This design was run with modified .lib files in place of the original ASAP7 PDK's. Gate delays, capacitances and power were changed (see the excerpt below), so these are not the results of the original ASAP7. The PDK's .lef, .gds and wire RC files are unchanged.

**config.mk**
```make
export PLATFORM = asap7
export DESIGN_NAME = nqueens_controller
export DESIGN_NICKNAME = d
export VERILOG_FILES = /design/src/rtl/nqueens_pkg.sv /design/src/rtl/nqueens_controller.sv
export SDC_FILE = /design/constraint.sdc
export NUM_CORES = 1
export LEC_CHECK = 0
export ABC_AREA = 1
export BUFFER_PORTS_ARGS = -buffer_cell BUFx2_ASAP7_75t_R
export CORE_UTILIZATION = 62
export CORNER = WC
export CTS_CLUSTER_DIAMETER = 15
export DETAILED_ROUTE_END_ITERATION = 8
export GPL_TIMING_DRIVEN = 0
export PLACE_DENSITY = 0.95
export SLEW_MARGIN = 5
export SYNTH_ARGS = -nofsm -noshare
export SYNTH_HDL_FRONTEND = slang
export SYNTH_SLANG_ARGS = --single-unit
export TNS_END_PERCENT = 10
export WC_NLDM_LIB_FILES = /design/modified/asap7sc7p5t_AO_RVT_SS_nldm_211120.lib /design/modified/asap7sc7p5t_INVBUF_RVT_SS_nldm_220122.lib /design/modified/asap7sc7p5t_OA_RVT_SS_nldm_211120.lib /design/modified/asap7sc7p5t_SIMPLE_RVT_SS_nldm_211120.lib /design/modified/asap7sc7p5t_SEQ_RVT_SS_nldm_220123.lib
```
**constraint.sdc**
```tcl
# times in ps, capacitances in fF
create_clock -name clk -period 815 [get_ports clk]
set_clock_uncertainty 15 [all_clocks]
set_input_delay 40.75 -clock clk [delete_from_list [all_inputs] [get_ports clk]]
set_output_delay 40.75 -clock clk [all_outputs]
set_load 2 [all_outputs]
```
**src/rtl/nqueens_pkg.sv**
```systemverilog
// Shared types and constants for the N-Queens controller and its datapath.
package nqueens_pkg;

  localparam int DW    = 3;
  localparam int CNT_W = 8;

  typedef enum logic [1:0] {
    IDLE,
    CHECK,
    BACKTRACK,
    RESTORE
  } state_t;

  typedef logic [DW-1:0]    idx_t;
  typedef logic [CNT_W-1:0] cnt_t;

endpackage

```
**src/rtl/nqueens_controller.sv**
```systemverilog
// Iterative backtracking search over an N x N board, driving the queen-position
// register file and IsSafe checker and counting every complete placement.
module nqueens_controller
  import nqueens_pkg::*;
(
  input  logic             clk,
  input  logic             reset,
  input  logic             start,
  input  logic [DW-1:0]    n,
  output logic             busy,
  output logic             done,
  output logic [CNT_W-1:0] solutions,
  output logic [DW-1:0]    row,
  output logic [DW-1:0]    col,
  input  logic             safe,
  output logic [DW-1:0]    address_3,
  output logic [DW-1:0]    data_in_3,
  output logic             load_3,
  output logic             read_3,
  input  logic [DW-1:0]    data_out_3
);

  state_t state, state_d;
  idx_t   n_q, n_d;
  idx_t   row_d, col_d;
  cnt_t   sol_d;
  logic   busy_d, done_d;

  // NOTE: every signal written here gets a default first, so no path through
  // the case leaves a value unassigned and no latch is inferred.
  always_comb begin
    state_d   = state;
    n_d       = n_q;
    row_d     = row;
    col_d     = col;
    sol_d     = solutions;
    busy_d    = busy;
    done_d    = done;
    load_3    = 1'b0;
    read_3    = 1'b0;
    address_3 = '0;
    data_in_3 = '0;

    unique case (state)
      IDLE: begin
        if (start) begin
          n_d     = n;
          row_d   = '0;
          col_d   = '0;
          sol_d   = '0;
          done_d  = 1'b0;
          busy_d  = 1'b1;
          state_d = CHECK;
        end
      end

      CHECK: begin
        address_3 = row;
        data_in_3 = col;
        if (col == n_q) begin
          state_d = BACKTRACK;
        end else if (safe) begin
          // The write must land on the same edge that advances row, so the
          // next IsSafe evaluation already sees this queen.
          load_3 = 1'b1;
          if (row == n_q - idx_t'(1)) begin
            sol_d = solutions + cnt_t'(1);
            col_d = col + idx_t'(1);
          end else begin
            row_d = row + idx_t'(1);
            col_d = '0;
          end
        end else begin
          col_d = col + idx_t'(1);
        end
      end

      BACKTRACK: begin
        if (row == '0) begin
          busy_d  = 1'b0;
          done_d  = 1'b1;
          state_d = IDLE;
        end else begin
          read_3    = 1'b1;
          address_3 = row - idx_t'(1);
          row_d     = row - idx_t'(1);
          state_d   = RESTORE;
        end
      end

      RESTORE: begin
        // Resume the previous row one column past its last placed queen.
        col_d   = data_out_3 + idx_t'(1);
        state_d = CHECK;
      end

      default: state_d = IDLE;
    endcase
  end

  // NOTE: sequential state uses non-blocking assignments so every register
  // samples the pre-edge values computed above, independent of statement order.
  always_ff @(posedge clk) begin
    if (!reset) begin
      state     <= IDLE;
      n_q       <= '0;
      row       <= '0;
      col       <= '0;
      solutions <= '0;
      busy      <= 1'b0;
      done      <= 1'b0;
    end else begin
      state     <= state_d;
      n_q       <= n_d;
      row       <= row_d;
      col       <= col_d;
      solutions <= sol_d;
      busy      <= busy_d;
      done      <= done_d;
    end
  end

endmodule

```
**asap7_excerpts/config.mk**
```make
# Excerpt of asap7/config.mk
# The design's config.mk overrides what is set with ?=.
export DONT_USE_CELLS          = *x1p*_ASAP7* *xp*_ASAP7*
export DONT_USE_CELLS          += SDF* ICG*
export IO_PLACER_H             ?= M4
export IO_PLACER_V             ?= M5
export MIN_ROUTING_LAYER       ?= M2
export MIN_CLK_ROUTING_LAYER   ?= M4
export MAX_ROUTING_LAYER       ?= M7
```
**asap7_excerpts/tech.lef**
```lef
# Excerpt of asap7/lef/asap7_tech_1x_201209.lef
LAYER M1
  TYPE ROUTING ;
  DIRECTION VERTICAL ;
  PITCH 0.036 ;
  WIDTH 0.018 ;
END M1
LAYER M2
  TYPE ROUTING ;
  DIRECTION HORIZONTAL ;
  WIDTH 0.018 ;
  PITCH 0.045 0.036 ;
END M2
LAYER M3
  TYPE ROUTING ;
  DIRECTION VERTICAL ;
  PITCH 0.036 ;
  WIDTH 0.018 ;
END M3
LAYER M4
  TYPE ROUTING ;
  DIRECTION HORIZONTAL ;
  PITCH 0.048 ;
  WIDTH 0.024 ;
END M4
LAYER M5
  TYPE ROUTING ;
  DIRECTION VERTICAL ;
  PITCH 0.048 ;
  WIDTH 0.024 ;
END M5
LAYER M6
  TYPE ROUTING ;
  DIRECTION HORIZONTAL ;
  PITCH 0.064 ;
  WIDTH 0.032 ;
END M6
LAYER M7
  TYPE ROUTING ;
  DIRECTION VERTICAL ;
  PITCH 0.064 ;
  WIDTH 0.032 ;
  TYPE ROUTING ;
  DIRECTION VERTICAL ;
END M7
# Excerpt of asap7/lef/asap7sc7p5t_28_R_1x_220121a.lef
SITE asap7sc7p5t
  CLASS CORE ;
  SIZE 0.054 BY 0.270 ;
END asap7sc7p5t
```
**asap7_excerpts/setRC.tcl**
```tcl
# Excerpt of asap7/setRC.tcl
# Resistance in kohm and capacitance in fF, per um of wire. Final timing uses extracted values instead.
set_layer_rc -layer M2 -resistance 4.62311E-02 -capacitance 1.84542E-01
set_layer_rc -layer M3 -resistance 3.63251E-02 -capacitance 1.53955E-01
set_layer_rc -layer M4 -resistance 2.03083E-02 -capacitance 1.89434E-01
set_layer_rc -layer M5 -resistance 1.93005E-02 -capacitance 1.71593E-01
set_layer_rc -layer M6 -resistance 1.18619E-02 -capacitance 1.76146E-01
set_layer_rc -layer M7 -resistance 1.25311E-02 -capacitance 1.47030E-01
set_wire_rc -signal -resistance 3.23151E-02 -capacitance 1.73323E-01
set_wire_rc -clock -resistance 5.13971E-02 -capacitance 1.44549E-01
```
**asap7_excerpts/modified/cells.lib**
```liberty
/* modified .lib (not the original values) */
/* Excerpt of the modified library that the flow read. It holds, for a selection of cell families,
   the type with the most instances after synthesis of the first run. It also covers part of the
   worst setup path after synthesis of the first run. Delay tables are given for some arcs of that
   path, cut to the rows and columns near its slews and loads. Further tables are examples, with
   their first few index points only. Units and nominal conditions, the same in each file, are given
   once. Everything else is left out. */
/* /design/modified/asap7sc7p5t_AO_RVT_SS_nldm_211120.lib (modified) */
library (asap7sc7p5t_AO_RVT_SS_nldm_211120) {
  delay_model : table_lookup;
  capacitive_load_unit (1,ff);
  leakage_power_unit : "1pW";
  time_unit : "1ps";
  voltage_unit : "1V";
  input_threshold_pct_fall : 50;
  input_threshold_pct_rise : 50;
  nom_voltage : 0.63;
  output_threshold_pct_fall : 50;
  output_threshold_pct_rise : 50;
  slew_lower_threshold_pct_fall : 10;
  slew_lower_threshold_pct_rise : 10;
  slew_upper_threshold_pct_fall : 90;
  slew_upper_threshold_pct_rise : 90;
  lu_table_template (delay_template_7x7_x1) {
    variable_1 : input_net_transition;
    variable_2 : total_output_net_capacitance;
  }
  cell (AO21x1_ASAP7_75t_R) {
    area : 0.08748;
    leakage_power () {
      value : 1069.03;
    }
    pin (Y) {
      direction : output;
      function : "(A1 * A2) + (B)";
      timing () {
        related_pin : "A1";
        timing_sense : positive_unate;
        timing_type : combinational;
        cell_rise (delay_template_7x7_x1) {
          index_1 ("5, 10");
          index_2 ("0.72, 1.44, 2.88");
          values ( \
            "39.9846, 48.493, 64.1689", \
            "42.0307, 50.5442, 66.2178" \
          );
        }
      }
    }
    pin (A1) {
      direction : input;
      capacitance : 0.432185;
      rise_capacitance : 0.432185;
      fall_capacitance : 0.42593;
    }
    pin (A2) {
      direction : input;
      capacitance : 0.443732;
      rise_capacitance : 0.443532;
      fall_capacitance : 0.443732;
    }
    pin (B) {
      direction : input;
      capacitance : 0.444478;
      rise_capacitance : 0.441286;
      fall_capacitance : 0.444478;
    }
  }
}
/* /design/modified/asap7sc7p5t_INVBUF_RVT_SS_nldm_220122.lib (modified) */
library (asap7sc7p5t_INVBUF_RVT_SS_nldm_211120) {
  lu_table_template (delay_template_7x7_x1) {
    variable_1 : input_net_transition;
    variable_2 : total_output_net_capacitance;
  }
  cell (BUFx12f_ASAP7_75t_R) {
    area : 0.26244;
    pin (Y) {
      direction : output;
      function : "A";
      timing () {
        related_pin : "A";
        timing_sense : positive_unate;
        timing_type : combinational;
        cell_rise (delay_template_7x7_x1) {
          index_1 ("20, 40, 80");
          index_2 ("5.76, 11.52");
          values ( \
            "37.8355, 43.4312", \
            "47.1185, 52.766", \
            "60.2216, 66.0373" \
          );
        }
      }
    }
    pin (A) {
      direction : input;
      capacitance : 1.9147;
      rise_capacitance : 1.9147;
      fall_capacitance : 1.91384;
    }
  }
  cell (BUFx2_ASAP7_75t_R) {
    area : 0.0729;
    leakage_power () {
      value : 1848.18;
    }
    pin (Y) {
      direction : output;
      function : "A";
    }
    pin (A) {
      direction : input;
      capacitance : 0.44572;
      rise_capacitance : 0.44572;
      fall_capacitance : 0.44561;
    }
  }
  cell (INVx1_ASAP7_75t_R) {
    area : 0.04374;
    leakage_power () {
      value : 381.865;
    }
    pin (Y) {
      direction : output;
      function : "!A";
    }
    pin (A) {
      direction : input;
      capacitance : 0.4688;
      rise_capacitance : 0.4688;
      fall_capacitance : 0.468271;
    }
  }
  cell (INVx8_ASAP7_75t_R) {
    area : 0.1458;
    pin (Y) {
      direction : output;
      function : "!A";
      timing () {
        related_pin : "A";
        timing_sense : negative_unate;
        timing_type : combinational;
        cell_fall (delay_template_7x7_x1) {
          index_1 ("10, 20, 40");
          index_2 ("5.76, 11.52, 23.04");
          values ( \
            "14.2909, 19.4901, 29.8824", \
            "18.9495, 24.973, 35.3587", \
            "25.4009, 33.9314, 46.6594" \
          );
        }
      }
    }
    pin (A) {
      direction : input;
      capacitance : 3.46185;
      rise_capacitance : 3.46175;
      fall_capacitance : 3.46185;
    }
  }
}
/* /design/modified/asap7sc7p5t_OA_RVT_SS_nldm_211120.lib (modified) */
library (asap7sc7p5t_OA_RVT_SS_nldm_211120) {
  lu_table_template (delay_template_7x7_x1) {
    variable_1 : input_net_transition;
    variable_2 : total_output_net_capacitance;
  }
  cell (OAI21x1_ASAP7_75t_R) {
    area : 0.11664;
    leakage_power () {
      value : 1298.26;
    }
    pin (Y) {
      direction : output;
      function : "(!A1 * !A2) + (!B)";
      timing () {
        related_pin : "A1";
        timing_sense : negative_unate;
        timing_type : combinational;
        cell_rise (delay_template_7x7_x1) {
          index_1 ("5, 10, 20");
          index_2 ("0.72, 1.44, 2.88");
          values ( \
            "19.7969, 25.9227, 37.9862", \
            "21.645, 27.7417, 39.892", \
            "25.6084, 31.7205, 43.893" \
          );
        }
      }
    }
    pin (A1) {
      direction : input;
      capacitance : 0.853439;
      rise_capacitance : 0.853439;
      fall_capacitance : 0.845338;
    }
    pin (A2) {
      direction : input;
      capacitance : 0.725725;
      rise_capacitance : 0.725725;
      fall_capacitance : 0.724174;
    }
    pin (B) {
      direction : input;
      capacitance : 0.969075;
      rise_capacitance : 0.968311;
      fall_capacitance : 0.969075;
    }
  }
}
/* /design/modified/asap7sc7p5t_SIMPLE_RVT_SS_nldm_211120.lib (modified) */
library (asap7sc7p5t_SIMPLE_RVT_SS_nldm_211120) {
  lu_table_template (delay_template_7x7_x1) {
    variable_1 : input_net_transition;
    variable_2 : total_output_net_capacitance;
  }
  power_lut_template (power_template_7x7_x1) {
    variable_1 : input_transition_time;
    variable_2 : total_output_net_capacitance;
  }
  cell (AND2x2_ASAP7_75t_R) {
    area : 0.08748;
    pin (Y) {
      direction : output;
      function : "(A * B)";
      timing () {
        related_pin : "B";
        timing_sense : positive_unate;
        timing_type : combinational;
        cell_fall (delay_template_7x7_x1) {
          index_1 ("10, 20, 40, 80");
          index_2 ("1.44, 2.88");
          values ( \
            "33.7494, 39.017", \
            "37.7536, 43.0185", \
            "45.819, 50.9874", \
            "58.2973, 63.9405" \
          );
        }
      }
    }
    pin (A) {
      direction : input;
      capacitance : 0.456446;
      rise_capacitance : 0.456446;
      fall_capacitance : 0.445897;
    }
    pin (B) {
      direction : input;
      capacitance : 0.500196;
      rise_capacitance : 0.499686;
      fall_capacitance : 0.500196;
    }
  }
  cell (AND3x1_ASAP7_75t_R) {
    area : 0.08748;
    leakage_power () {
      value : 768.978;
    }
    pin (Y) {
      direction : output;
      function : "(A * B * C)";
    }
    pin (A) {
      direction : input;
      capacitance : 0.559641;
      rise_capacitance : 0.557987;
      fall_capacitance : 0.559641;
    }
    pin (B) {
      direction : input;
      capacitance : 0.521356;
      rise_capacitance : 0.521356;
      fall_capacitance : 0.512024;
    }
    pin (C) {
      direction : input;
      capacitance : 0.52055;
      rise_capacitance : 0.52055;
      fall_capacitance : 0.509415;
    }
  }
  cell (NAND2x1_ASAP7_75t_R) {
    area : 0.08748;
    leakage_power () {
      value : 836.318;
    }
    pin (Y) {
      direction : output;
      function : "(!A) + (!B)";
      internal_power () {
        related_pin : "B";
        rise_power (power_template_7x7_x1) {
          index_1 ("5, 10, 20");
          index_2 ("0.72, 1.44");
          values ( \
            "0.241541, 0.249096", \
            "0.231621, 0.241081", \
            "0.223918, 0.22902" \
          );
        }
      }
    }
    pin (A) {
      direction : input;
      capacitance : 0.684425;
      rise_capacitance : 0.684425;
      fall_capacitance : 0.660391;
    }
    pin (B) {
      direction : input;
      capacitance : 0.684089;
      rise_capacitance : 0.68402;
      fall_capacitance : 0.684089;
    }
  }
  cell (NAND3x2_ASAP7_75t_R) {
    area : 0.2916;
    pin (Y) {
      direction : output;
      function : "(!A) + (!B) + (!C)";
      timing () {
        related_pin : "B";
        timing_sense : negative_unate;
        timing_type : combinational;
        cell_rise (delay_template_7x7_x1) {
          index_1 ("20, 40");
          index_2 ("1.44, 2.88");
          values ( \
            "21.7437, 26.4157", \
            "28.4906, 33.299" \
          );
        }
      }
    }
    pin (A) {
      direction : input;
      capacitance : 1.82576;
      rise_capacitance : 1.8235;
      fall_capacitance : 1.82576;
    }
    pin (B) {
      direction : input;
      capacitance : 1.78286;
      rise_capacitance : 1.78286;
      fall_capacitance : 1.71851;
    }
    pin (C) {
      direction : input;
      capacitance : 1.63264;
      rise_capacitance : 1.63264;
      fall_capacitance : 1.55661;
    }
  }
  cell (NOR2x2_ASAP7_75t_R) {
    area : 0.1458;
    leakage_power () {
      value : 2813.26;
    }
    pin (Y) {
      direction : output;
      function : "(!A * !B)";
      timing () {
        related_pin : "A";
        timing_sense : negative_unate;
        timing_type : combinational;
        cell_fall (delay_template_7x7_x1) {
          index_1 ("20, 40, 80");
          index_2 ("2.88, 5.76");
          values ( \
            "23.5492, 31.5484", \
            "31.603, 40.1694", \
            "43.3337, 54.9506" \
          );
        }
      }
      internal_power () {
        related_pin : "B";
        rise_power (power_template_7x7_x1) {
          index_1 ("5, 10, 20");
          index_2 ("1.44, 2.88");
          values ( \
            "0.550254, 0.557861", \
            "0.540659, 0.551284", \
            "0.523509, 0.533999" \
          );
        }
      }
    }
    pin (A) {
      direction : input;
      capacitance : 1.4119;
      rise_capacitance : 1.37166;
      fall_capacitance : 1.4119;
    }
    pin (B) {
      direction : input;
      capacitance : 1.50323;
      rise_capacitance : 1.50323;
      fall_capacitance : 1.50127;
    }
  }
  cell (OR3x1_ASAP7_75t_R) {
    area : 0.08748;
    leakage_power () {
      value : 660.957;
    }
    pin (Y) {
      direction : output;
      function : "(A) + (B) + (C)";
      timing () {
        related_pin : "A";
        timing_sense : positive_unate;
        timing_type : combinational;
        cell_rise (delay_template_7x7_x1) {
          index_1 ("5, 10, 20");
          index_2 ("0.72, 1.44");
          values ( \
            "19.4433, 24.369", \
            "21.206, 26.1559", \
            "24.7212, 29.6448" \
          );
        }
      }
    }
    pin (A) {
      direction : input;
      capacitance : 0.499753;
      rise_capacitance : 0.499753;
      fall_capacitance : 0.499079;
    }
    pin (B) {
      direction : input;
      capacitance : 0.464922;
      rise_capacitance : 0.458921;
      fall_capacitance : 0.464922;
    }
    pin (C) {
      direction : input;
      capacitance : 0.465396;
      rise_capacitance : 0.457266;
      fall_capacitance : 0.465396;
    }
  }
  cell (XOR2x2_ASAP7_75t_R) {
    area : 0.16038;
    leakage_power () {
      value : 2764.89;
    }
    pin (Y) {
      direction : output;
      function : "(A * !B) + (!A * B)";
      timing () {
        related_pin : "A";
        timing_sense : positive_unate;
        timing_type : combinational;
        when : "!B";
        cell_rise (delay_template_7x7_x1) {
          index_1 ("5, 10");
          index_2 ("1.44, 2.88, 5.76");
          values ( \
            "29.1569, 34.5461, 43.8317", \
            "30.4426, 35.8203, 45.0993" \
          );
        }
      }
    }
    pin (A) {
      direction : input;
      capacitance : 0.89809;
      rise_capacitance : 0.830517;
      fall_capacitance : 0.89809;
    }
    pin (B) {
      direction : input;
      capacitance : 0.955225;
      rise_capacitance : 0.955225;
      fall_capacitance : 0.946741;
    }
  }
}
/* /design/modified/asap7sc7p5t_SEQ_RVT_SS_nldm_220123.lib (modified) */
library (asap7sc7p5t_SEQ_RVT_SS_nldm_220123) {
  lu_table_template (delay_template_7x7) {
    variable_1 : input_net_transition;
    variable_2 : total_output_net_capacitance;
  }
  power_lut_template (passive_power_template_7x1) {
    variable_1 : input_transition_time;
  }
  cell (DFFHQNx1_ASAP7_75t_R) {
    area : 0.2916;
    leakage_power () {
      value : 1700.05;
    }
    pin (QN) {
      direction : output;
      function : "IQN";
      timing () {
        related_pin : "CLK";
        timing_sense : non_unate;
        timing_type : rising_edge;
        cell_rise (delay_template_7x7) {
          index_1 ("5, 10");
          index_2 ("1.44, 2.88, 5.76");
          values ( \
            "78.0654, 90.8277, 112.361", \
            "79.9032, 92.6716, 114.201" \
          );
        }
      }
    }
    pin (CLK) {
      direction : input;
      capacitance : 0.433239;
      rise_capacitance : 0.43317;
      fall_capacitance : 0.433239;
      internal_power () {
        when : "(!D * !QN)";
        fall_power (passive_power_template_7x1) {
          index_1 ("5, 10, 20");
          values ( \
            "0.455815, 0.453691, 0.449553" \
          );
        }
      }
    }
    pin (D) {
      direction : input;
      capacitance : 0.508984;
      rise_capacitance : 0.508984;
      fall_capacitance : 0.503097;
    }
    ff (IQN,IQNN) {
      clocked_on : "CLK";
      next_state : "!D";
    }
  }
}
```
The following results are with the modified .lib, not the original.
# Cells and area after synthesis of the first run, for the excerpt's cell types
# synth_cells_by_type
cell,count,area_um2
NAND2x1,47,4.112
INVx1,29,1.268
DFFHQNx1,21,6.124
NOR2x2,13,1.895
OAI21x1,11,1.283
AO21x1,9,0.787
AND3x1,8,0.700
BUFx2,6,0.437
XOR2x2,5,0.802
OR3x1,5,0.437
NAND3x2,4,1.166
AND2x2,3,0.262
BUFx12f,1,0.262
INVx8,1,0.146
types not in the excerpt (18),72,7.932
total,235,27.615

# Slew, load and delay along the worst setup path after synthesis of the first run
# No wires, ideal clock.
# synth_launch
path_type,flip-flop to flip-flop
launch_clk_at_ps,0.0
# synth_arcs
cell,pins,edge_in_out,input_transition_ps,output_load_fF,cell_delay_ps,out_arrival_ps
DFFHQNx1,CLK -> QN,rise -> rise,0.0,1.91,80.4,80.4
BUFx12f,A -> Y,rise -> rise,46.5,7.95,51.4,131.8
INVx8,A -> Y,rise -> fall,25.4,4.70,19.5,151.3
NOR2x2,B -> Y,fall -> rise,18.5,3.68,26.5,177.8
INVx4,A -> Y,rise -> fall,38.9,4.00,28.0,205.8
NOR2x2,A -> Y,fall -> rise,28.5,2.86,27.8,233.5
NOR2x2,B -> Y,rise -> fall,36.8,1.72,23.4,256.9
NAND3x2,B -> Y,fall -> rise,23.0,2.24,25.3,282.3
NOR2x2,A -> Y,rise -> fall,39.6,3.38,32.9,315.2
AND2x2,B -> Y,fall -> fall,35.3,1.41,43.8,359.0
NOR2x2,A -> Y,fall -> rise,17.2,0.51,16.1,375.1
# synth_capture
t_arrival_ps,375.1
required_ps,769.4
setup_slack_ps,394.3

The following results are with the modified .lib, not the original.
==> results of run 1 <==
## cells in the mapped netlist (5+ instances only)
library cell	count	share of area, %
XOR2x2	5	2.9
OAI21x1	11	4.6
OR3x1	5	1.6
AND3x1	8	2.5
INVx1	29	4.6
INVx2	16	3.4
NOR2x1	13	4.1
DFFHQNx1	21	22
NOR2x2	13	6.9
NAND2x1	47	15
AO21x1	9	2.9
NAND3x1	10	5.8
BUFx2	6	1.6
## layout make-up
| class | count | area [sq um] | share of cell area [%] |
|---|---|---|---|
| repair buffers | 34 | 2.48 | 7.79 |
| inverters | 51 | 2.77 | 8.71 |
| multi-input cells | 150 | 17.3 | 54.3 |
| plain buffers | 13 | 1.46 | 4.58 |
| clock inverters | 1 | 0.102 | 0.321 |
| clock buffers | 3 | 0.219 | 0.687 |
| well taps | 48 | 1.40 | 4.40 |
| flip-flops and latches | 21 | 6.12 | 19.2 |
## state kept, by name, summed over array words and instances, names as in the netlist
| register | flops |
|---|---|
| row | 3 |
| solutions | 8 |
| state | 2 |
| busy | 1 |
| col | 3 |
| done | 1 |
| n_q | 3 |
## report_power, final
group	internal, uW	switching, uW	leakage [uW]
sequential	34.3	5.93	0.0303
combinational	61.0	60.3	0.268
clock	3.54	8.32	0.00373
total	98.8	74.6	0.302
## per-layer routing
layer	track usage, %	routed length, um	share of wire (%)	up-vias
M7	0	0	0	-
M6	0	0	0	0
M2	15.9	178	40	930
M3	16.3	225	50	74
M4	2.22	30	6.7	23
M1	-	-	-	772
M5	2.71	15	3.3	0
## worst max-delay path, cell delays in order (launching register included)
cell	delay, ps
DFFHQNx1	101
BUFx6f	54
NAND2x1	25
INVx1	36
NOR2x1	33
INVx1	24
AO32x1	73
BUFx2	47
BUFx2	49
## path summary, 6_finish.rpt
check                            startpoint                   endpoint  slack (ps)  cells after the start
setup / recovery        row[1]$_SDFFE_PN0P_               address_3[1]         209                      8
setup reg to reg        n_q[0]$_SDFFE_PN0P_  solutions[0]$_SDFFE_PN0P_         352                      9
hold / removal                        reset        col[1]$_SDFFE_PN0P_           4                      5
hold reg to reg   solutions[0]$_SDFFE_PN0P_  solutions[0]$_SDFFE_PN0P_         101                      3
## cells by family (layout without fill, tap and decap cells)
kind of cell,after synthesis,in the layout,synth area share [%]
simple gates,111,111,45.1
xor+xnor,11,11,6.60
flops,21,21,22.2
buf+inv,64,102,15.3
compound gates,28,28,10.8
## metrics by stage
step / cells / cell area (sq um) / total power (uW) / hold WS, ps
finish: 321 / 31.8 / 174 / 4.18
global route: 321 / 31.8 / 180 / 7.14
CTS: 321 / 31.8 / 174 / 3.37
detailed placement: 315 / 31.3 / 163 / 102
global placement: 315 / 31.3 / 161 / 102
floorplan: 235 / 27.6 / 148 / 70.9
==> results.sh, run 1 <==
export IMPL_status="finished clean"
export IMPL_fp_dieW_um=8.67
export IMPL_diodes=0
export IMPL_hold_path_class="input pin to register"
export IMPL_initial_core_util_pct=64.2
export IMPL_grt_pass1_wl_um=755
export IMPL_grt_setup_unrepaired="false"
export IMPL_htree_levels=1
export IMPL_dp_hpwl_um=366
export IMPL_cp_arrival_ps=550
export IMPL_fmax_mhz=1650
export IMPL_clk_pin_slew_ps=92
export IMPL_detail_route_antenna_nets=0
export IMPL_yosysSeqAreaShare_pct=22.2
export IMPL_syn_area_sq_um=27.6
export IMPL_fp_coreArea_sq_um=43.0
export IMPL_syn_num_nets=245
export IMPL_cts_tree="done"
export IMPL_fin_crit_ps=606
export IMPL_worst_slew_pin_slew_ps=100
export IMPL_final_core_util_pct=73.9
export IMPL_wl_per_cell_um=1.40
export IMPL_p_leak_uw=0.302
export IMPL_port_buffers=32
export IMPL_maxCapViolCount=0
export IMPL_cts_setup_buffers=0
export IMPL_die_h_um=8.67
export IMPL_place_gp_congestion=0.513
export IMPL_worstPathRequired_ps=759
export IMPL_cts_resized=0
export IMPL_synthCells=235
export IMPL_drtPass1Iterations=3
export IMPL_vias=1799
export IMPL_synthFlopType="DFFHQNx1"
export IMPL_setup_ws_ps=209
export IMPL_place_ws_ps=349
export IMPL_ys_async_sr_fraction_pct=0
export IMPL_ir_drop_uv=1400
export IMPL_cts_path_max_buffers=2
export IMPL_final_common_cell="NAND2x1"
export IMPL_grt_max_degree=14
export IMPL_syn_avg_cell_area_sq_um=0.118
export IMPL_synth_distinct_cells=32
export IMPL_cts_sinks=21
export IMPL_cp_start_kind="register"
export IMPL_std_cell_rows=24
export IMPL_grt_pass1_vias=1782
export IMPL_path_max_fanout=5
export IMPL_setup_viol=0
export IMPL_layout_common_cells="NAND2x1, BUFx2, INVx1"
export IMPL_ioPinCount=34
export IMPL_layout_drive_gt1_share_pct=40.7
export IMPL_cts_hold_fix_buffers=2
export IMPL_nFillCells=201
export IMPL_ys_ff_latch=21
export IMPL_cp_end_kind="output pin"
export IMPL_timing_max_slew_rel_slack_pct=68.7
export IMPL_critical_path_class="register to output pin"
export IMPL_drc=0
export IMPL_routed_wl_um=449
export IMPL_drt_iter0_drc=11
export IMPL_fp_dieArea_sq_um=75.2
export IMPL_grt_total_usage_pct=7.68
export IMPL_final_period_utilization_pct=74.3
export IMPL_tritoncts_num_buffers=3
export IMPL_ys_warn_count=1
export IMPL_tns_ps=0
export IMPL_powerDensity_mw_per_mm2=5460
export IMPL_area_delta_synth_final_pct=15.2
export IMPL_clk_latency_ps=109
export IMPL_finalHoldViolations=0
export IMPL_viasPerCell=5.60
export IMPL_cts_root_buf="BUFx2"
export IMPL_drv_slew=0
export IMPL_nets=284
export IMPL_overflow=0
(Power assumes the default switching activity.)
==> inputs of run 2 (changes only) <==
Settings changed: CORE_UTILIZATION 62 to 52, PLACE_DENSITY 0.95 to 0.88.
Clock period 815 ps to 530 ps, I/O delays scaled along.
The following results are with the modified .lib, not the original.
==> run 2 against run 1 <==
  * Utilization is 8.4 points lower
  * Die area is 15% higher
  * Flip-flop and latch count stayed put
  * Via count is 5.5% higher
  * Sequential share of layout area is 0.84 points lower
  * Count of clock-buffer cells in the layout stayed put
  * Cell area is 4.5% higher
  * Register-to-register slack worse by 340 ps
  * Critical path depth is 2 lower
==> results.sh, run 2 (synthesized netlist as in run 1, its figures left out) <==
export IMPL_slowest_delay_ps=99
export IMPL_cp_arrival_ps=483
export IMPL_port_buffers=32
export IMPL_cts_sinks=21
export IMPL_critical_path_class="register to output pin"
export IMPL_final_period_utilization_pct=99.0
export IMPL_final_common_cell="NAND2x1"
export IMPL_seqCellArea_sq_um=6.12
export IMPL_maxCapViolCount=0
export IMPL_grt_total_usage_pct=6.89
export IMPL_nFillCells=253
export IMPL_regMostFlops="solutions"
export IMPL_fin_cells=337
export IMPL_die_h_um=9.29
export IMPL_finalHoldViolations=0
export IMPL_p_sw_share_pct=42.1
export IMPL_overflow=0
export IMPL_r2r_end="solutions[0]$_SDFFE_PN0P_"
export IMPL_p_int_uw=160
export IMPL_setup_ws_ps=5.05
export IMPL_worstPathRequired_ps=489
export IMPL_diodes=0
export IMPL_tritoncts_num_buffers=3
export IMPL_detail_route_antenna_nets=0
export IMPL_m4RoutedLength_um=32
export IMPL_crit_start="state[1]$_SDFFE_PN0P_"
export IMPL_p_clk_share_pct=6.6
export IMPL_viasPerCell=5.63
export IMPL_cts_root_buf="BUFx2"
export IMPL_hold_path_class="input pin to register"
export IMPL_nets=296
export IMPL_worst_path_stages=6
export IMPL_fp_coreArea_sq_um=50.8
export IMPL_vias=1898
export IMPL_wl_m2_um=182
export IMPL_largest_reg_flops=8
export IMPL_wl_m3_um=229
export IMPL_clk_latency_ps=107
export IMPL_grt_setup_unrepaired="true"
export IMPL_initial_core_util_pct=54.4
export IMPL_p_leak_uw=0.330
export IMPL_setup_worst_path_end="address_3[2]"
export IMPL_r2r_cells=13
export IMPL_place_gp_congestion=0.515
export IMPL_setup_viol=0
export IMPL_cp_end_kind="output pin"
export IMPL_grt_pass1_vias=1839
export IMPL_clk_pin_slew_ps=91
export IMPL_wl_per_cell_um=1.36
export IMPL_area_delta_synth_final_pct=20.4
export IMPL_drv_slew=0
export IMPL_fp_dieArea_sq_um=86.2
export IMPL_path_max_fanout=9
export IMPL_grt_pass1_wl_um=777
export IMPL_crit_slowest_cell="DFFHQNx1"
export IMPL_fmax_mhz=1900
export IMPL_worst_slew_pin_slew_ps=102
export IMPL_numPlacedInstances=319
export IMPL_multi_input_area_sq_um=17.3
export IMPL_htree_levels=1
export IMPL_crit_chain="BUFx6f > INVx4 > NOR2x2 > BUFx4f > AO21x1 > BUFx2"
export IMPL_status="finished clean"
export IMPL_drc=0
export IMPL_layout_drive_gt1_share_pct=44.2
export IMPL_cp_start_kind="register"
export IMPL_p_comb_share_pct=71.1
export IMPL_reg2reg_slack_ps=14
export IMPL_fin_crit_ps=525
export IMPL_cts_path_max_buffers=2
export IMPL_p_sw_uw=117
export IMPL_fp_dieW_um=9.29
export IMPL_crit_family="buffers and inverters"
export IMPL_drtPass1Iterations=2
export IMPL_ir_drop_uv=2410
export IMPL_grt_max_degree=14
export IMPL_layout_common_cells="NAND2x1, BUFx2, INVx1"
export IMPL_critPathBufInv=4
export IMPL_timing_max_slew_rel_slack_pct=68.0
export IMPL_drt_iter0_drc=17
export IMPL_regToRegStartpoint="row[1]$_SDFFE_PN0P_"
export IMPL_p_seq_share_pct=22.3
export IMPL_std_cell_rows=26
export IMPL_dp_hpwl_um=360
export IMPL_place_ws_ps=77.4
export IMPL_routed_wl_um=460
export IMPL_powerDensity_mw_per_mm2=8330
export IMPL_cts_tree="done"
export IMPL_ioPinCount=34
## run 2: cell types whose count changed in the layout (fill, tap and decap cells not counted), moves of 2 or more
cell	change
BUFx3	+8
INVx2	+2
INVx1	-2
BUFx4f	+2
BUFx6f	+2
## run 2: worst reg2reg max path: cells and delay by family, from the launching register on
kind	cells	stage delay, ps
AND/OR/NAND/NOR	8	172
flip-flops	1	100
buffers and inverters	4	173
XOR/XNOR	1	37
## run 2: power groups by stage
stage | Combinational (uW) | Clock [uW] | Sequential, uW
floorplan | 166 | 0 | 62.2
global placement | 184 | 0 | 63.4
detailed placement | 186 | 0 | 63.4
CTS | 194 | 18.2 | 62.0
global route | 206 | 19.2 | 62.9
finish | 197 | 18.2 | 61.9
## run 2: how the worst min path moves through the flow
stage,slack [ps],cells after the start,startpoint,end
6_report,4,6,data_out_3[2],col[2]$_SDFFE_PN0P_
5_1_grt,0.9,3,n[0],n_q[0]$_SDFFE_PN0P_
4_1_cts,3,3,n[2],n_q[2]$_SDFFE_PN0P_
3_5_place_dp,103,3,solutions[0]$_SDFFE_PN0P_,solutions[0]$_SDFFE_PN0P_
3_3_place_gp,102,3,solutions[0]$_SDFFE_PN0P_,solutions[0]$_SDFFE_PN0P_
2_1_floorplan,57,4,data_out_3[0],col[0]$_SDFFE_PN0P_
## run 2: what timing repair did
item / 4_1_cts / 5_1_grt
endpoints found under the setup margin: 3 / 14
gates resized for setup: 5 / 7
hold endpoints to repair: 4 / 1
hold buffers: 4 / 1
setup buffers: 7 / 3
pin swaps: 1 / 2
## run 2: stage by stage
| step | util, % | power [uW] | hold slack (ps) | cell area [sq um] | TNS [ps] |
|---|---|---|---|---|---|
| global route | 65.5 | 288 | 0.851 | 33.3 | -33.4 |
| CTS | 64.5 | 274 | 2.61 | 32.7 | 0 |
| finish | 65.5 | 277 | 3.94 | 33.3 | 0 |
| floorplan | - | 228 | 56.6 | 27.6 | 0 |
| global placement | 61.9 | 248 | 102 | 31.5 | 0 |
| detailed placement | 61.9 | 250 | 103 | 31.5 | 0 |
## run 2: cell type report
class	count	area share (%)
Buffer	12	4.16
Clock buffer	3	0.658
Clock inverter	1	0.307
Inverter	51	8.46
Multi-Input combinational cell	150	52.1
Sequential cell	21	18.4
Tap cell	52	4.56
Timing Repair Buffer	47	11.4
## run 2: layer usage
layer | up-vias | part of all wire, % | track usage, %
M1 | 797 | - | -
M2 | 1006 | 40 | 14.8
M3 | 74 | 50 | 14.2
M4 | 21 | 7.0 | 1.89
M5 | 0 | 3.5 | 2.51
M6 | 0 | 0 | 0
M7 | - | 0 | 0
==> inputs of run 3 (changes only) <==
Settings changed: CORE_UTILIZATION 52 to 58, PLACE_DENSITY 0.88 to 0.93.
Clock period 530 ps to 510 ps, I/O delays scaled along.
The following results are with the modified .lib, not the original.
==> run 3 against run 2 <==
  * The flow now finishes with violations (negative setup slack)
  * Non-clock buffer count is 6 higher
  * Global-route usage is 0.74 points higher
  * Cell count is 1.2% higher
  * Largest cell class unchanged
  * Wire length is 10% higher
  * Hold slack better by 1.4 ps
  * Die area is 8.2% lower
  * Power is 8.3% higher
  * Critical path depth stayed put
  * Critical endpoint unchanged
  * Utilization is 7.5 points higher
==> results.sh, run 3 (synthesized netlist as in run 1, its figures left out) <==
export IMPL_drtPass1Iterations=4
export IMPL_cp_end_kind="output pin"
export IMPL_wl_m2_um=185
export IMPL_clk_pin_slew_ps=86
export IMPL_grt_max_degree=13
export IMPL_crit_top_cell="BUFx6f"
export IMPL_final_common_cell="NAND2x1"
export IMPL_regMostFlops="solutions"
export IMPL_maxCapViolCount=0
export IMPL_std_cell_rows=25
export IMPL_timing_max_slew_rel_slack_pct=66.9
export IMPL_wl_m3_um=273
export IMPL_min_delay_start="n[0]"
export IMPL_cp_start_kind="register"
export IMPL_routed_wl_um=508
export IMPL_place_gp_congestion=0.491
export IMPL_cts_path_max_buffers=2
export IMPL_hold_ws_ps=5.31
export IMPL_crit_chain="BUFx6f > INVx5 > NOR2x2 > BUFx6f > AO21x1 > BUFx3"
export IMPL_drc=0
export IMPL_m4RoutedLength_um=32
export IMPL_nets=302
export IMPL_wl_per_cell_um=1.49
export IMPL_grt_total_usage_pct=7.63
export IMPL_fmax_mhz=1960
export IMPL_critPathBufInv=4
export IMPL_slowest_delay_ps=101
export IMPL_fp_coreArea_sq_um=46.3
export IMPL_layout_common_cells="NAND2x1, BUFx2, INVx1"
export IMPL_area_delta_synth_final_pct=22.3
export IMPL_drt_iter0_drc=20
export IMPL_fin_area_sq_um=33.8
export IMPL_vias=1924
export IMPL_initial_core_util_pct=59.7
export IMPL_overflow=0
export IMPL_fp_dieArea_sq_um=79.2
export IMPL_critical_path_class="register to output pin"
export IMPL_htree_levels=1
export IMPL_diodes=0
export IMPL_worstPathRequired_ps=470
export IMPL_cp_arrival_ps=471
export IMPL_port_buffers=32
export IMPL_fp_dieW_um=8.90
export IMPL_clk_latency_ps=106
export IMPL_regToRegStartpoint="state[1]$_SDFFE_PN0P_"
export IMPL_hold_path_class="input pin to register"
export IMPL_powerDensity_mw_per_mm2=8880
export IMPL_finalHoldViolations=0
export IMPL_die_h_um=8.90
export IMPL_whs_endpoint="n_q[0]$_SDFFE_PN0P_"
export IMPL_postPlaceCellArea_sq_um=31.4
export IMPL_dp_hpwl_um=361
export IMPL_grt_pass1_wl_um=774
export IMPL_crit_family="buffers and inverters"
export IMPL_final_period_utilization_pct=100
export IMPL_setup_ws_ps=-1.12
export IMPL_detail_route_antenna_nets=0
export IMPL_layout_drive_gt1_share_pct=45.4
export IMPL_r2r_end="solutions[1]$_SDFFE_PN0P_"
export IMPL_ioPinCount=34
export IMPL_worst_slew_pin_slew_ps=106
export IMPL_reg2reg_slack_ps=10
export IMPL_tritoncts_num_buffers=3
export IMPL_p_leak_uw=0.347
export IMPL_grt_pass1_vias=1864
export IMPL_r2r_cells=11
export IMPL_largest_reg_flops=8
export IMPL_setup_viol=2
export IMPL_cts_sinks=21
export IMPL_grt_setup_unrepaired="true"
export IMPL_viasPerCell=5.64
export IMPL_violations="negative setup slack"
export IMPL_crit_slowest_cell="DFFHQNx1"
export IMPL_cts_root_buf="BUFx2"
export IMPL_path_max_fanout=8
export IMPL_cts_tree="done"
export IMPL_fin_crit_ps=511
export IMPL_whs_path_depth=3
export IMPL_status="finished with violations"
export IMPL_ir_drop_uv=2710
export IMPL_drv_slew=0
run 3: layer usage:
metal  track usage [%]  up-vias  part of all wire (%)
M6                   0        0                     0
M3                16.9       77                    54
M5                2.71        0                   3.3
M4                1.80       28                   6.3
M1                   -      808                     -
M2                15.2     1011                    36
M7                   0        -                     0
run 3: worst max-delay path by stage:
stage | from | endpoint | cells after the start
global route | n_q[1]$_SDFFE_PN0P_ | load_3 | 7
CTS | n_q[1]$_SDFFE_PN0P_ | load_3 | 7
global placement | row[1]$_SDFFE_PN0P_ | address_3[1] | 8
finish | state[1]$_SDFFE_PN0P_ | address_3[2] | 6
detailed placement | n_q[0]$_SDFFE_PN0P_ | solutions[0]$_SDFFE_PN0P_ | 9
floorplan | state[0]$_SDFFE_PN0P_ | row[1]$_SDFFE_PN0P_ | 10
run 3: final cells by class:
type,instances,area [sq um]
tap,50,1.46
fill,211,12.5
clock buffer,3,0.219
multi-input combinational,150,17.4
inverter,51,2.84
clock inverter,1,0.0729
buffer,11,1.24
sequential,21,6.12
timing repair buffer,54,4.45
run 3: report_power, final:
part	leakage (uW)	switching (uW)	internal [uW]
sequential	0.0303	9.65	54.8
combinational	0.314	104	113
clock	0.00335	12.5	5.07
total	0.347	126	173
run 3: worst min-delay path: stages:
cell and delay (ps):
BUFx2 33, OA211x2 61, BUFx2 44
run 3: per-stage QoR:
stage	total power [uW]	setup TNS [ps]	util [%]	worst slack (ps)	instances
floorplan	237	0	-	89.3	235
global placement	257	0	67.8	65.6	317
detailed placement	260	0	67.8	58.0	317
CTS	281	-35.0	69.7	-25.4	327
global route	311	-48.1	73.0	-19.7	341
finish	300	-1.89	73.0	-1.12	341
run 3: repair_timing:
item | 4_1_cts | 5_1_grt
setup buffers | 4 | 15
hold buffers | 3 | 0
pin swaps | 1 | 6
endpoints found under the setup margin | 4 | 4
resized for setup | 5 | 7
hold endpoints to repair | 4 | 0
